[src/rtl/spectrum_pkg.sv]
// spectrum_pkg: default sizing constants and the
// level saturation helper for the spectrum bin capture.
package spectrum_pkg;

  localparam int WIDTH_DEF      = 12;
  localparam int BINS_DEF       = 8;
  localparam int LEVEL_W_DEF    = 8;
  localparam int SHIFT_DEF      = 6;
  localparam int DECAY_STEP_DEF = 16;

  // Clamp v to the largest value representable in lw bits.
  function automatic logic [31:0] sat_level(
    input logic [63:0] v,
    input int unsigned lw
  );
    logic [63:0] maxv;
    maxv = (64'd1 << lw) - 64'd1;
    if (v > maxv) sat_level = maxv[31:0];
    else          sat_level = v[31:0];
  endfunction

endpackage

[src/rtl/spectrum_bins_cplx_mag_sq.sv]
// cplx_mag_sq: two-stage |z|^2 >> SHIFT pipeline with
// saturation, carrying a valid tag and a side tag along.
module cplx_mag_sq
  import spectrum_pkg::*;
#(
  parameter int WIDTH   = WIDTH_DEF,
  parameter int LEVEL_W = LEVEL_W_DEF,
  parameter int SHIFT   = SHIFT_DEF,
  parameter int TAG_W   = 4
) (
  input  logic                    clk,
  input  logic                    reset_n,
  input  logic                    in_valid,
  input  logic [TAG_W-1:0]        in_tag,
  input  logic signed [WIDTH-1:0] in_real,
  input  logic signed [WIDTH-1:0] in_imag,
  output logic                    out_valid,
  output logic [TAG_W-1:0]        out_tag,
  output logic [LEVEL_W-1:0]      out_mag
);

  localparam int PW = 2 * WIDTH;
  localparam int SW = 2 * WIDTH + 1;

  logic signed [PW-1:0] sx_re;
  logic signed [PW-1:0] sx_im;
  logic signed [PW-1:0] p_re;
  logic signed [PW-1:0] p_im;

  logic [PW-1:0]    sq_re_d, sq_re_q;
  logic [PW-1:0]    sq_im_d, sq_im_q;
  logic             s1_valid_d, s1_valid_q;
  logic [TAG_W-1:0] s1_tag_d, s1_tag_q;

  logic [SW-1:0]      sum;
  logic [SW-1:0]      shifted;
  logic [63:0]        wide;
  logic [31:0]        sat;
  logic [LEVEL_W-1:0] mag_d, mag_q;
  logic               s2_valid_d, s2_valid_q;
  logic [TAG_W-1:0]   s2_tag_d, s2_tag_q;

  // Stage 1: squares of the sign-extended parts.
  always_comb begin
    sx_re      = {{WIDTH{in_real[WIDTH-1]}}, in_real};
    sx_im      = {{WIDTH{in_imag[WIDTH-1]}}, in_imag};
    p_re       = sx_re * sx_re;
    p_im       = sx_im * sx_im;
    sq_re_d    = p_re;
    sq_im_d    = p_im;
    s1_valid_d = in_valid;
    s1_tag_d   = in_tag;
  end

  // Stage 2: unsigned sum, shift, saturate.
  always_comb begin
    sum             = {1'b0, sq_re_q} + {1'b0, sq_im_q};
    shifted         = sum >> SHIFT;
    wide            = '0;
    wide[SW-1:0]    = shifted;
    sat             = sat_level(wide, LEVEL_W);
    mag_d           = sat[LEVEL_W-1:0];
    s2_valid_d      = s1_valid_q;
    s2_tag_d        = s1_tag_q;
  end

  // Pipeline registers; valid tags cleared by reset.
  always_ff @(posedge clk) begin
    if (!reset_n) begin
      sq_re_q    <= '0;
      sq_im_q    <= '0;
      s1_valid_q <= 1'b0;
      s1_tag_q   <= '0;
      mag_q      <= '0;
      s2_valid_q <= 1'b0;
      s2_tag_q   <= '0;
    end else begin
      sq_re_q    <= sq_re_d;
      sq_im_q    <= sq_im_d;
      s1_valid_q <= s1_valid_d;
      s1_tag_q   <= s1_tag_d;
      mag_q      <= mag_d;
      s2_valid_q <= s2_valid_d;
      s2_tag_q   <= s2_tag_d;
    end
  end

  assign out_valid = s2_valid_q;
  assign out_tag   = s2_tag_q;
  assign out_mag   = mag_q;

endmodule

[src/rtl/spectrum_bins.sv]
// spectrum_bins: captures the first BINS FFT magnitudes
// per frame; SPECTRUM_PEAK_HOLD_EN adds decaying peak hold.
module spectrum_bins
  import spectrum_pkg::*;
#(
  parameter int WIDTH      = WIDTH_DEF,
  parameter int BINS       = BINS_DEF,
  parameter int LEVEL_W    = LEVEL_W_DEF,
  parameter int SHIFT      = SHIFT_DEF,
  parameter int DECAY_STEP = DECAY_STEP_DEF
) (
  input  logic                      clk,
  input  logic                      reset_n,
  input  logic                      in_valid,
  input  logic                      in_sync,
  input  logic signed [WIDTH-1:0]   in_real,
  input  logic signed [WIDTH-1:0]   in_imag,
  output logic [BINS*LEVEL_W-1:0]   levels,
  output logic                      frame_valid
);

  // Index value BINS doubles as "unsynced" and "past the end".
  localparam int IDX_W = $clog2(BINS + 1);
  localparam logic [IDX_W-1:0] IDX_SAT  = IDX_W'(BINS);
  localparam logic [IDX_W-1:0] IDX_LAST = IDX_W'(BINS - 1);

  logic [IDX_W-1:0] idx_d, idx_q;
  logic [IDX_W-1:0] cur_idx;
  logic             keep;

  logic               mag_valid;
  logic [IDX_W-1:0]   mag_tag;
  logic [LEVEL_W-1:0] mag;

  logic [BINS-1:0][LEVEL_W-1:0] bank_d, bank_q;
  logic [BINS-1:0][LEVEL_W-1:0] levels_d, levels_q;
  logic                         commit_d, commit_q;
  logic                         frame_valid_d, frame_valid_q;

`ifdef SPECTRUM_PEAK_HOLD_EN
  localparam logic [31:0] DSTEP_W =
    sat_level(64'(DECAY_STEP), LEVEL_W);
  localparam logic [LEVEL_W-1:0] DSTEP = DSTEP_W[LEVEL_W-1:0];

  // Keep the higher of the new value and the decayed old one.
  function automatic logic [LEVEL_W-1:0] peak_next(
    input logic [LEVEL_W-1:0] old_v,
    input logic [LEVEL_W-1:0] new_v
  );
    logic [LEVEL_W-1:0] dec;
    if (new_v >= old_v) return new_v;
    dec = (old_v > DSTEP) ? old_v - DSTEP : '0;
    return (new_v > dec) ? new_v : dec;
  endfunction
`endif

  // Bin index of the incoming sample; saturates at BINS.
  always_comb begin
    cur_idx = IDX_SAT;
    if (in_sync)
      cur_idx = '0;
    else if (idx_q != IDX_SAT)
      cur_idx = idx_q + IDX_W'(1);
    idx_d = in_valid ? cur_idx : idx_q;
    keep  = in_valid && (cur_idx != IDX_SAT);
  end

  cplx_mag_sq #(
    .WIDTH   (WIDTH),
    .LEVEL_W (LEVEL_W),
    .SHIFT   (SHIFT),
    .TAG_W   (IDX_W)
  ) u_mag (
    .clk       (clk),
    .reset_n   (reset_n),
    .in_valid  (keep),
    .in_tag    (cur_idx),
    .in_real   (in_real),
    .in_imag   (in_imag),
    .out_valid (mag_valid),
    .out_tag   (mag_tag),
    .out_mag   (mag)
  );

  // Working bank write; the last bin arms a commit.
  always_comb begin
    bank_d   = bank_q;
    commit_d = 1'b0;
    if (mag_valid) begin
      for (int k = 0; k < BINS; k++)
        if (mag_tag == IDX_W'(k)) bank_d[k] = mag;
      commit_d = (mag_tag == IDX_LAST);
    end
  end

  // Atomic transfer of the whole bank into levels.
  always_comb begin
    levels_d      = levels_q;
    frame_valid_d = 1'b0;
    if (commit_q) begin
      frame_valid_d = 1'b1;
      for (int k = 0; k < BINS; k++) begin
`ifdef SPECTRUM_PEAK_HOLD_EN
        levels_d[k] = peak_next(levels_q[k], bank_q[k]);
`else
        levels_d[k] = bank_q[k];
`endif
      end
    end
  end

  // State registers with synchronous active-low reset.
  always_ff @(posedge clk) begin
    if (!reset_n) begin
      idx_q         <= IDX_SAT;
      bank_q        <= '0;
      commit_q      <= 1'b0;
      levels_q      <= '0;
      frame_valid_q <= 1'b0;
    end else begin
      idx_q         <= idx_d;
      bank_q        <= bank_d;
      commit_q      <= commit_d;
      levels_q      <= levels_d;
      frame_valid_q <= frame_valid_d;
    end
  end

  assign levels      = levels_q;
  assign frame_valid = frame_valid_q;

endmodule

[config.mk]
export PLATFORM = ihp-sg13g2
export DESIGN_NAME = spectrum_bins
export DESIGN_NICKNAME = d
export VERILOG_FILES = /design/src/rtl/spectrum_pkg.sv /design/src/rtl/spectrum_bins_cplx_mag_sq.sv /design/src/rtl/spectrum_bins.sv
export SDC_FILE = /design/constraint.sdc
export NUM_CORES = 1
export LEC_CHECK = 0
export ABC_AREA = 0
export BUFFER_PORTS_ARGS = -buffer_cell sg13g2_buf_4
export CORE_ASPECT_RATIO = 1.4
export CORE_MARGIN = 25
export CORE_UTILIZATION = 65
export CTS_BUF_LIST = sg13g2_buf_8 sg13g2_buf_16
export DETAILED_ROUTE_END_ITERATION = 6
export PLACE_DENSITY_LB_ADDON = 0.1
export SYNTH_ARGS = -nofsm -noshare
export SYNTH_HDL_FRONTEND = slang
export SYNTH_HIERARCHICAL = 1
export SYNTH_SLANG_ARGS = --single-unit
[constraint.sdc]
create_clock -name clk -period 5 [get_ports clk]
set_input_delay 1 -clock clk [delete_from_list [all_inputs] [get_ports clk]]
set_output_delay 1 -clock clk [all_outputs]
set_load 0.05 [all_outputs]
==> impl_results.md, run 1 <==
* Worst-Skew Late Latency at 0.30 ns
* Yosys top cell area share at 24.1%
* Most used cell, CP: o21ai_1
* Root Driver: buf_16
* Max Freq at 0.219 GHz
* Worst-Margin Slew at 1.12 ns
* Clock tree buffer depth at 3
* Largest fanout on the critical path at 8
* Max VDD drop at 10.1 mV
* Fillers at 2944
* Worst-path clk slew at 0.02 ns
* Period utilization at 91.3%
* DRT iter0 DRCs at 2249
* WL/cell at 23.8 um
* Crit path DAT at 4.73 ns
* Psw at 2180 uW
* Lkg Pwr at 1.27 uW
* Worst setup SP type: input port
* Number of buffers created by CTS at 49
* Core ar. at 59600 um^2
* Die area at 88100 um^2
* CTS tree: built
* Post-synthesis cell count at 3231
* Initial antenna violation count at 0
* DR vias/cell at 6.59
* Hold_ws at 0.259 ns
* Power share of the clock group at 28.3%
* Die H at 341 um
* Io pins at 93
* CP bufs+invs at 5
* Syn Std Cell Area at 39400 um^2
* H-tree depth at 5
* PwrDens at 161 nW/um^2
* CP max stage delay at 0.25 ns
* Row count at 76
* Clock sink count at 194
* Area of the multi-input gates at 26200 um^2
* P_int at 4770 uW
* Register area at 9500 um^2
* Worst slew margin at 55.2%
* Switching part of the total power at 31.3%
* Status: finished, violations left
* Reg2Reg Depth at 20
* Routability cong. at 0.536
* Worst Skew at 0.00968 ns
* Placed wire-length estimate at 65400 um
* CP top delay family: compound AO/OA/AOI/OAI gates
* Post-Route WL at 82000 um
* Worst EP required at 5.17 ns
* Post-CTS Setup Bufs at 0
* Sequential share of the synthesized area at 24.1%
* Register share of total power at 33.8%
* Min cycle time layout at 4.57 ns
* Die Wd at 258 um
* Ys Warns at 4
* Logic pwr share at 37.8%
* R2R setup slack at 2.12 ns
* RSZ-0062 raised after global routing: no
* ANT cells at 0
* Top-count cell post-synth: nand2_1
* Tapcells at 0
* Pin count of the biggest net entering global routing at 17
* Critical Path End Type: flop
* Number of global-route vias before repair at 20800
* Synthesized area per cell at 12.2 um^2
* Layout area overhead at 9.21%
* Initial Util at 66.2%
* Grt ovf at 0
* Via count at 22700
* GRT Util Overall at 12.1%
* Synth cell count leaders: 385 x nand2_1, 291 x o21ai_1, 279 x xnor2_1
* Drt pass-1 iters at 5
* Slowest cell on crit path: nor3_1
* Cts hold-fix bufs at 0
* Crit Path Category: in -> reg
* Hold Crit Class: reg -> reg
* Crit path depth at 25
* Final net count at 3474
* CP Launch Point: in_imag[1]
* First-pass GRT wire length at 131000 um
* Worst Setup Slack post-DPL at 0.228 ns
* Worst reg2reg path endpoint: u_mag/out_mag[2]
* Final hold violation count at 0
* Max-fanout violation count at 1
* Residual DRC at 0
* Worst Setup EP: u_mag/sq_im_q[22]
* Port Buf Inserts at 92
* Share of layout cells above drive strength 1 at 4.35%
* Hold Path Stages at 1
* Antenna Nets Post-Route at 0
* Setup TNS at 0 ns
* Maxcap violations at 0
* Primary FF master, synth: dfrbpq_1
* Max-slew violation count at 0
* Cell accounting for the most synthesized area: dfrbpq_1
* Synth Register Bits at 194
* Top cells by area, synth: dfrbpq_1 24%, xnor2_1 10%, nand2_1 7.1%
* Yosys cell types at 31
* Worst r2r src: u_mag/sq_im_q[2]
* Setup violators final at 0
* Setup ws final at 0.433 ns
* Post-CTS sizing at 0
* Failing checks: fanout limit
routing by layer:
metal,wire [um],track usage (%),vias to the layer above
Metal1,-,-,11200
Metal2,44100,33.6,10200
Metal3,30600,15.9,1246
Metal4,7050,0.810,31
Metal5,209,0,-
cells by family (layout without fill, tap and decap cells):
family / Yosys count / in the layout / share of synthesized area [%]
multiplexers: 108 / 108 / 4.97
other: 2 / 194 / 0.0368
AO/OA/AOI/OAI: 761 / 761 / 19.4
flip-flops: 194 / 194 / 24.1
buffers and inverters: 461 / 484 / 9.30
XOR/XNOR: 357 / 357 / 13.1
AND/OR/NAND/NOR: 1348 / 1348 / 29.0
flip-flops by register name, indices dropped and copies added (netlist names), 4 cells and up:
signal,count
u_mag/sq_im_q,21
u_mag/sq_re_q,21
u_mag/out_mag,8
idx_q,4
u_mag/out_tag,4
bank_q,64
u_mag/s1_tag_q,4
levels,64
cell usage in the layout, fill, tap and decap left out, drive strengths merged, types with 79 or more instances in the layout:
master	instances
and2	170
nand2	385
dfrbpq	194
xnor2	279
inv	89
buf	395
a21oi	255
nand2b	127
nor2	273
a22oi	87
o21ai	291
tiehi	194
nand3	96
mux2	108
nor3	79
stage by stage:
step | instance area [um^2] | power (uW) | utilization, % | std cells
final | 43000 | 6950 | 72.3 | 3446
after CTS | 43000 | 6940 | 72.3 | 3446
after floorplan | 40800 | 4520 | - | 3423
after global placement | 40800 | 4850 | 68.5 | 3395
after detailed placement | 40800 | 4950 | 68.5 | 3395
after global routing | 43000 | 7320 | 72.3 | 3446
power by group through the flow:
stage / clock network [uW] / registers, uW / logic (uW)
finish: 1970 / 2350 / 2630
global route: 2040 / 2360 / 2910
CTS: 1980 / 2350 / 2610
detailed placement: 0 / 2360 / 2590
global placement: 0 / 2360 / 2500
floorplan: 0 / 2320 / 2200
worst reg2reg max path: cells and delay by family, from the launching register on:
kind	cells	stage delay [ns]
AOI/OAI and AO/OA	13	1.46
and+or+nand+nor	6	1.00
DFF	1	0.17
xor gates and xnor gates	1	0.12
final cells by class:
cell class	count	area share, %
tie cells	194	3.27
repair buffers	346	7.42
clock buffers	49	5.16
clock inverters	2	0.0253
flip-flops and latches	194	22.1
inverters	87	1.10
multi-input cells	2574	60.9
worst min-delay path by stage:
stage	start	end	slack (ns)
2_1_floorplan	u_mag/s1_tag_q[0]	u_mag/out_tag[0]	0.25
3_3_place_gp	u_mag/s1_tag_q[1]	u_mag/out_tag[1]	0.25
3_5_place_dp	u_mag/s1_tag_q[0]	u_mag/out_tag[0]	0.26
4_1_cts	u_mag/s1_tag_q[2]	u_mag/out_tag[2]	0.26
5_1_grt	u_mag/s1_tag_q[2]	u_mag/out_tag[2]	0.26
6_report	u_mag/s1_tag_q[2]	u_mag/out_tag[2]	0.26
(Power assumes the default switching activity.)
==> run 2: changes to the inputs <==
--- a/config.mk
+++ b/config.mk
@@ -12,7 +12,7 @@
 export CORE_UTILIZATION = 65
 export CTS_BUF_LIST = sg13g2_buf_8 sg13g2_buf_16
 export DETAILED_ROUTE_END_ITERATION = 6
-export PLACE_DENSITY_LB_ADDON = 0.1
+export PLACE_DENSITY_LB_ADDON = 0.3
 export SYNTH_ARGS = -nofsm -noshare
 export SYNTH_HDL_FRONTEND = slang
 export SYNTH_HIERARCHICAL = 1
==> run 2 against run 1 <==
The run still ends with fanout limit unresolved. Cell area up 0.13%. First-iteration DRC count down 4.7%. Via count up 2.7%. Critical path depth down 3. Largest power group unchanged.
==> impl_results.md, run 2 (synthesis results as in run 1) <==
* Status: finished, violations left
* Failing checks: fanout limit
* Lkg Pwr at 1.29 uW
* Post-Route WL at 86400 um
* CP max stage delay at 0.31 ns
* Die Wd at 258 um
* Final net count at 3481
* CP bufs+invs at 2
* Via count at 23300
* Die area at 88100 um^2
* Hold Crit Class: reg -> reg
* Setup ws final at 0.404 ns
* Die H at 341 um
* Max Freq at 0.218 GHz
* Share of layout cells above drive strength 1 at 4.37%
* Worst slew margin at 57.1%
* Max VDD drop at 4.87 mV
* RSZ-0062 raised after global routing: no
* Area of the multi-input gates at 26200 um^2
* Register area at 9500 um^2
* Critical Path End Type: flop
* Switching part of the total power at 31.7%
* Pin count of the biggest net entering global routing at 17
* Final hold violation count at 0
* Post-CTS Setup Bufs at 0
* Initial Util at 66.2%
* Initial antenna violation count at 0
* Most used cell, CP: o21ai_1
* Maxcap violations at 0
* Antenna Nets Post-Route at 0
* Residual DRC at 0
* Power share of the clock group at 28.4%
* Io pins at 93
* CP top delay family: compound AO/OA/AOI/OAI gates
* Core ar. at 59600 um^2
* First-pass GRT wire length at 138000 um
* Worst Setup Slack post-DPL at 0.198 ns
* Drt pass-1 iters at 5
* Cts hold-fix bufs at 0
* Psw at 2220 uW
* Hold_ws at 0.251 ns
* Worst Skew at 0.0115 ns
* Setup TNS at 0 ns
* ANT cells at 0
* Clock sink count at 194
* Cells along the critical path: buf_4 -> buf_1 -> nand2_1 -> xnor2_1 -> xnor2_1 -> a221oi_1 -> a22oi_1 -> or3_1 -> a221oi_1 -> nor4_1 -> xnor2_1 -> nand3_1 -> o21ai_1 -> nand3_1 -> a221oi_1 -> a221oi_1 -> o21ai_1 -> o21ai_1 -> o21ai_1 -> o21ai_1 -> o21ai_1 -> a21oi_1
* Fin util at 72.4%
* Worst-path clk slew at 0.02 ns
* Period utilization at 91.9%
* Row count at 76
* DR vias/cell at 6.75
* CTS tree: built
* Worst EP required at 5.17 ns
* Commonest non-fill, non-tap cell in the layout: nand2_1
* Setup violators final at 0
* Tapcells at 0
* Routability cong. at 0.544
* H-tree depth at 5
* Min cycle time layout at 4.60 ns
* Logic pwr share at 37.9%
* Layout area overhead at 9.36%
* Worst-Margin Slew at 1.08 ns
* Most frequent cells in the layout: 385 x nand2_1, 291 x o21ai_1, 279 x xnor2_1
* WL/cell at 25.0 um
* P_int at 4780 uW
* GRT Util Overall at 12.8%
* Fillers at 2843
* PwrDens at 162 nW/um^2
* Port Buf Inserts at 92
* Max-slew violation count at 0
* Clock tree buffer depth at 3
* Total power at 7000 uW
* Max-fanout violation count at 1
* Worst setup SP type: input port
* Grt ovf at 0
* DRT iter0 DRCs at 2143
* Crit path DAT at 4.76 ns
* Worst-Skew Late Latency at 0.30 ns
* Slowest cell on crit path: xnor2_1
* Root Driver: buf_16
* Crit Path Category: in -> reg
* Largest fanout on the critical path at 8
* Number of buffers created by CTS at 49
* Placed wire-length estimate at 66200 um
* Register share of total power at 33.6%
* Number of global-route vias before repair at 21300
* Post-CTS sizing at 0
run 2: layout make-up:
cell class                 count  area share (%)
multi-input combinational   2574            60.9
sequential                   194            22.1
timing repair buffer         353            7.54
clock buffer                  49            5.16
tie                          194            3.27
inverter                      87            1.10
clock inverter                 2          0.0253
run 2: power groups by stage:
| stage | clock, uW | sequential (uW) | combinational, uW |
|---|---|---|---|
| after floorplan | 0 | 2320 | 2200 |
| after global placement | 0 | 2360 | 2480 |
| after detailed placement | 0 | 2370 | 2600 |
| after CTS | 2000 | 2350 | 2620 |
| after global routing | 2060 | 2370 | 2920 |
| final | 1990 | 2350 | 2650 |
run 2: routing by layer:
metal / vias up / routed length [um] / GRT usage (%) / part of all wire [%]
Metal2: 10600 / 45700 / 35.8 / 53
Metal4: 16 / 9310 / 1.57 / 11
Metal5: - / 81 / 0 / 0.094
Metal1: 11200 / - / - / -
Metal3: 1440 / 31300 / 15.9 / 36
run 2: worst paths after layout:
| check | endpoint | cells past startpoint | slack [ns] | from |
|---|---|---|---|---|
| worst max-delay path | u_mag/sq_im_q[22] | 22 | 0.40 | in_imag[9] |
| worst min-delay path | u_mag/out_tag[1] | 1 | 0.25 | u_mag/s1_tag_q[1] |
| worst max register to register | u_mag/out_mag[4] | 20 | 1.94 | u_mag/sq_re_q[2] |
| worst min register to register | u_mag/out_tag[1] | 1 | 0.25 | u_mag/s1_tag_q[1] |
run 2: metrics by stage:
step                cells  area (um^2)
floorplan            3423        40800
global placement     3402        40900
detailed placement   3402        40900
CTS                  3453        43100
global route         3453        43100
finish               3453        43100
==> run 3: changes to the inputs <==
--- a/config.mk
+++ b/config.mk
@@ -8,8 +8,7 @@
 export ABC_AREA = 0
 export BUFFER_PORTS_ARGS = -buffer_cell sg13g2_buf_4
 export CORE_ASPECT_RATIO = 1.4
-export CORE_MARGIN = 25
-export CORE_UTILIZATION = 65
+export CORE_UTILIZATION = 55
 export CTS_BUF_LIST = sg13g2_buf_8 sg13g2_buf_16
 export DETAILED_ROUTE_END_ITERATION = 6
 export PLACE_DENSITY_LB_ADDON = 0.3
==> run 3 against run 2 <==
The flow still finishes with violations (fanout limit). Worst hold slack improved by 0.0083 ns. Routed wire length is 4.6% lower. Count of clock-buffer cells in the layout is the same. First-iteration DRC count fell by 17%. Critical endpoint is now u_mag/sq_im_q[20].
==> impl_results.md, run 3 (synthesis results as in run 1) <==
* CTS tree: built
* Post-CTS Setup Bufs at 0
* Share of layout cells above drive strength 1 at 4.38%
* Critical Path End Type: flop
* DR vias/cell at 6.52
* Cells after DPL at 3400
* Crit path DAT at 4.73 ns
* Io pins at 93
* WL/cell at 23.9 um
* Die Wd at 261 um
* Core ar. at 70800 um^2
* Lkg Pwr at 1.96 uW
* Number of global-route vias before repair at 21000
* WL Metal2 at 44400 um
* Worst Skew at 0.0143 ns
* Fillers at 3837
* Post-Route WL at 82400 um
* Root Driver: buf_16
* Row count at 83
* Worst slew margin at 50.7%
* Failing checks: fanout limit
* Hold Crit Class: reg -> reg
* Worst r2r src: u_mag/sq_im_q[2]
* Post-CTS sizing at 0
* Status: finished, violations left
* DRT iter0 DRCs at 1773
* CP Launch Point: in_imag[9]
* Drt pass-1 iters at 5
* First-pass GRT wire length at 133000 um
* PwrDens at 161 nW/um^2
* Final net count at 3479
* Clock sink count at 194
* Setup violators final at 0
* Max-fanout violation count at 1
* Clock tree buffer depth at 3
* Max-slew violation count at 0
* Initial Util at 55.7%
* Max VDD drop at 3.71 mV
* H-tree depth at 5
* Residual DRC at 0
* Top routing layer used: Metal5
* Die area at 91900 um^2
* Hold_ws at 0.259 ns
* Worst-Margin Slew at 1.24 ns
* Layout area overhead at 9.35%
* Worst-path clk slew at 0.02 ns
* Cts hold-fix bufs at 0
* Max Freq at 0.219 GHz
* Initial antenna violation count at 0
* R2R setup slack at 2.12 ns
* Reg2Reg Depth at 20
* Tapcells at 0
* Pin count of the biggest net entering global routing at 17
* Worst Setup EP: u_mag/sq_im_q[20]
* Metal3 wire length at 31500 um
* Port Buf Inserts at 92
* Fin cells at 3451
* Most frequent cells in the layout: 385 x nand2_1, 291 x o21ai_1, 279 x xnor2_1
* Number of buffers created by CTS at 49
* Min cycle time layout at 4.56 ns
* Grt ovf at 0
* Setup TNS at 0 ns
* Routed wl Metal4 at 6500 um
* GRT Util Overall at 11.6%
* Maxcap violations at 0
* Period utilization at 91.2%
* Largest fanout on the critical path at 8
* Worst setup SP type: input port
* Worst reg2reg path endpoint: u_mag/out_mag[4]
* Crit Path Category: in -> reg
* Worst EP required at 5.17 ns
* RSZ-0062 raised after global routing: no
* Antenna Nets Post-Route at 0
* Final hold violation count at 0
* ANT cells at 0
* Placed wire-length estimate at 66600 um
* Die H at 352 um
* Worst-Skew Late Latency at 0.30 ns
* Commonest non-fill, non-tap cell in the layout: nand2_1
* Via count at 22500
* Routability cong. at 0.515
-- run 3: cell count changes in the layout (fill, tap and decap cells not counted) --
cell / change
buf_8: +1
buf_1: -2
buf_4: -1
-- run 3: worst min-delay path by stage --
| stage | from | endpoint | slack [ns] | cells after the start |
|---|---|---|---|---|
| final | u_mag/s1_tag_q[0] | u_mag/out_tag[0] | 0.26 | 1 |
| after global routing | u_mag/s1_tag_q[0] | u_mag/out_tag[0] | 0.27 | 1 |
| after CTS | u_mag/s1_tag_q[0] | u_mag/out_tag[0] | 0.26 | 1 |
| after detailed placement | u_mag/s1_tag_q[0] | u_mag/out_tag[0] | 0.25 | 1 |
| after global placement | u_mag/s1_tag_q[1] | u_mag/out_tag[1] | 0.25 | 1 |
| after floorplan | u_mag/s1_tag_q[0] | u_mag/out_tag[0] | 0.25 | 1 |
-- run 3: final cells by class --
| type | count | area [um^2] | area share, % |
|---|---|---|---|
| flip-flops and latches | 194 | 9500 | 22.1 |
| clock inverters | 2 | 10.9 | 0.0253 |
| inverters | 87 | 474 | 1.10 |
| clock buffers | 49 | 2220 | 5.16 |
| repair buffers | 351 | 3250 | 7.53 |
| multi-input cells | 2574 | 26200 | 60.9 |
| tie cells | 194 | 1410 | 3.27 |
-- run 3: per-layer routing --
layer / GRT usage [%] / up-vias
Metal5: 0 / -
Metal4: 0.638 / 8
Metal3: 15.6 / 1102
Metal2: 32.2 / 10100
Metal1: - / 11200
-- run 3: per-stage QoR --
stage / util (%) / instance area (um^2) / total power, uW / setup WS [ns]
6_report: 60.9 / 43100 / 6950 / 0.440
5_1_grt: 60.9 / 43100 / 7330 / 0.0846
4_1_cts: 60.9 / 43100 / 6940 / 0.473
3_5_place_dp: 57.7 / 40900 / 4960 / 0.148
3_3_place_gp: 57.7 / 40900 / 4850 / 0.338
2_1_floorplan: - / 40800 / 4520 / 0.972
-- run 3: report_power, final --
group          internal (uW)  switching, uW
Combinational           1070           1550
Clock                   1420            546
Sequential              2280           73.7
Total                   4770           2170
-- run 3: worst max-delay path, stage by stage --
cell	delay, ns
buf_4	0.09
buf_1	0.16
buf_1	0.18
nand2_1	0.20
xor2_1	0.19
mux2_1	0.21
and2_1	0.09
a221oi_1	0.24
xnor2_1	0.23
xnor2_1	0.15
xnor2_1	0.17
xnor2_1	0.27
o21ai_1	0.20
nand3_1	0.14
nand3_1	0.09
nand2_1	0.07
a221oi_1	0.22
o21ai_1	0.13
o21ai_1	0.16
o21ai_1	0.15
o21ai_1	0.21
xnor2_1	0.14
nor2_1	0.05
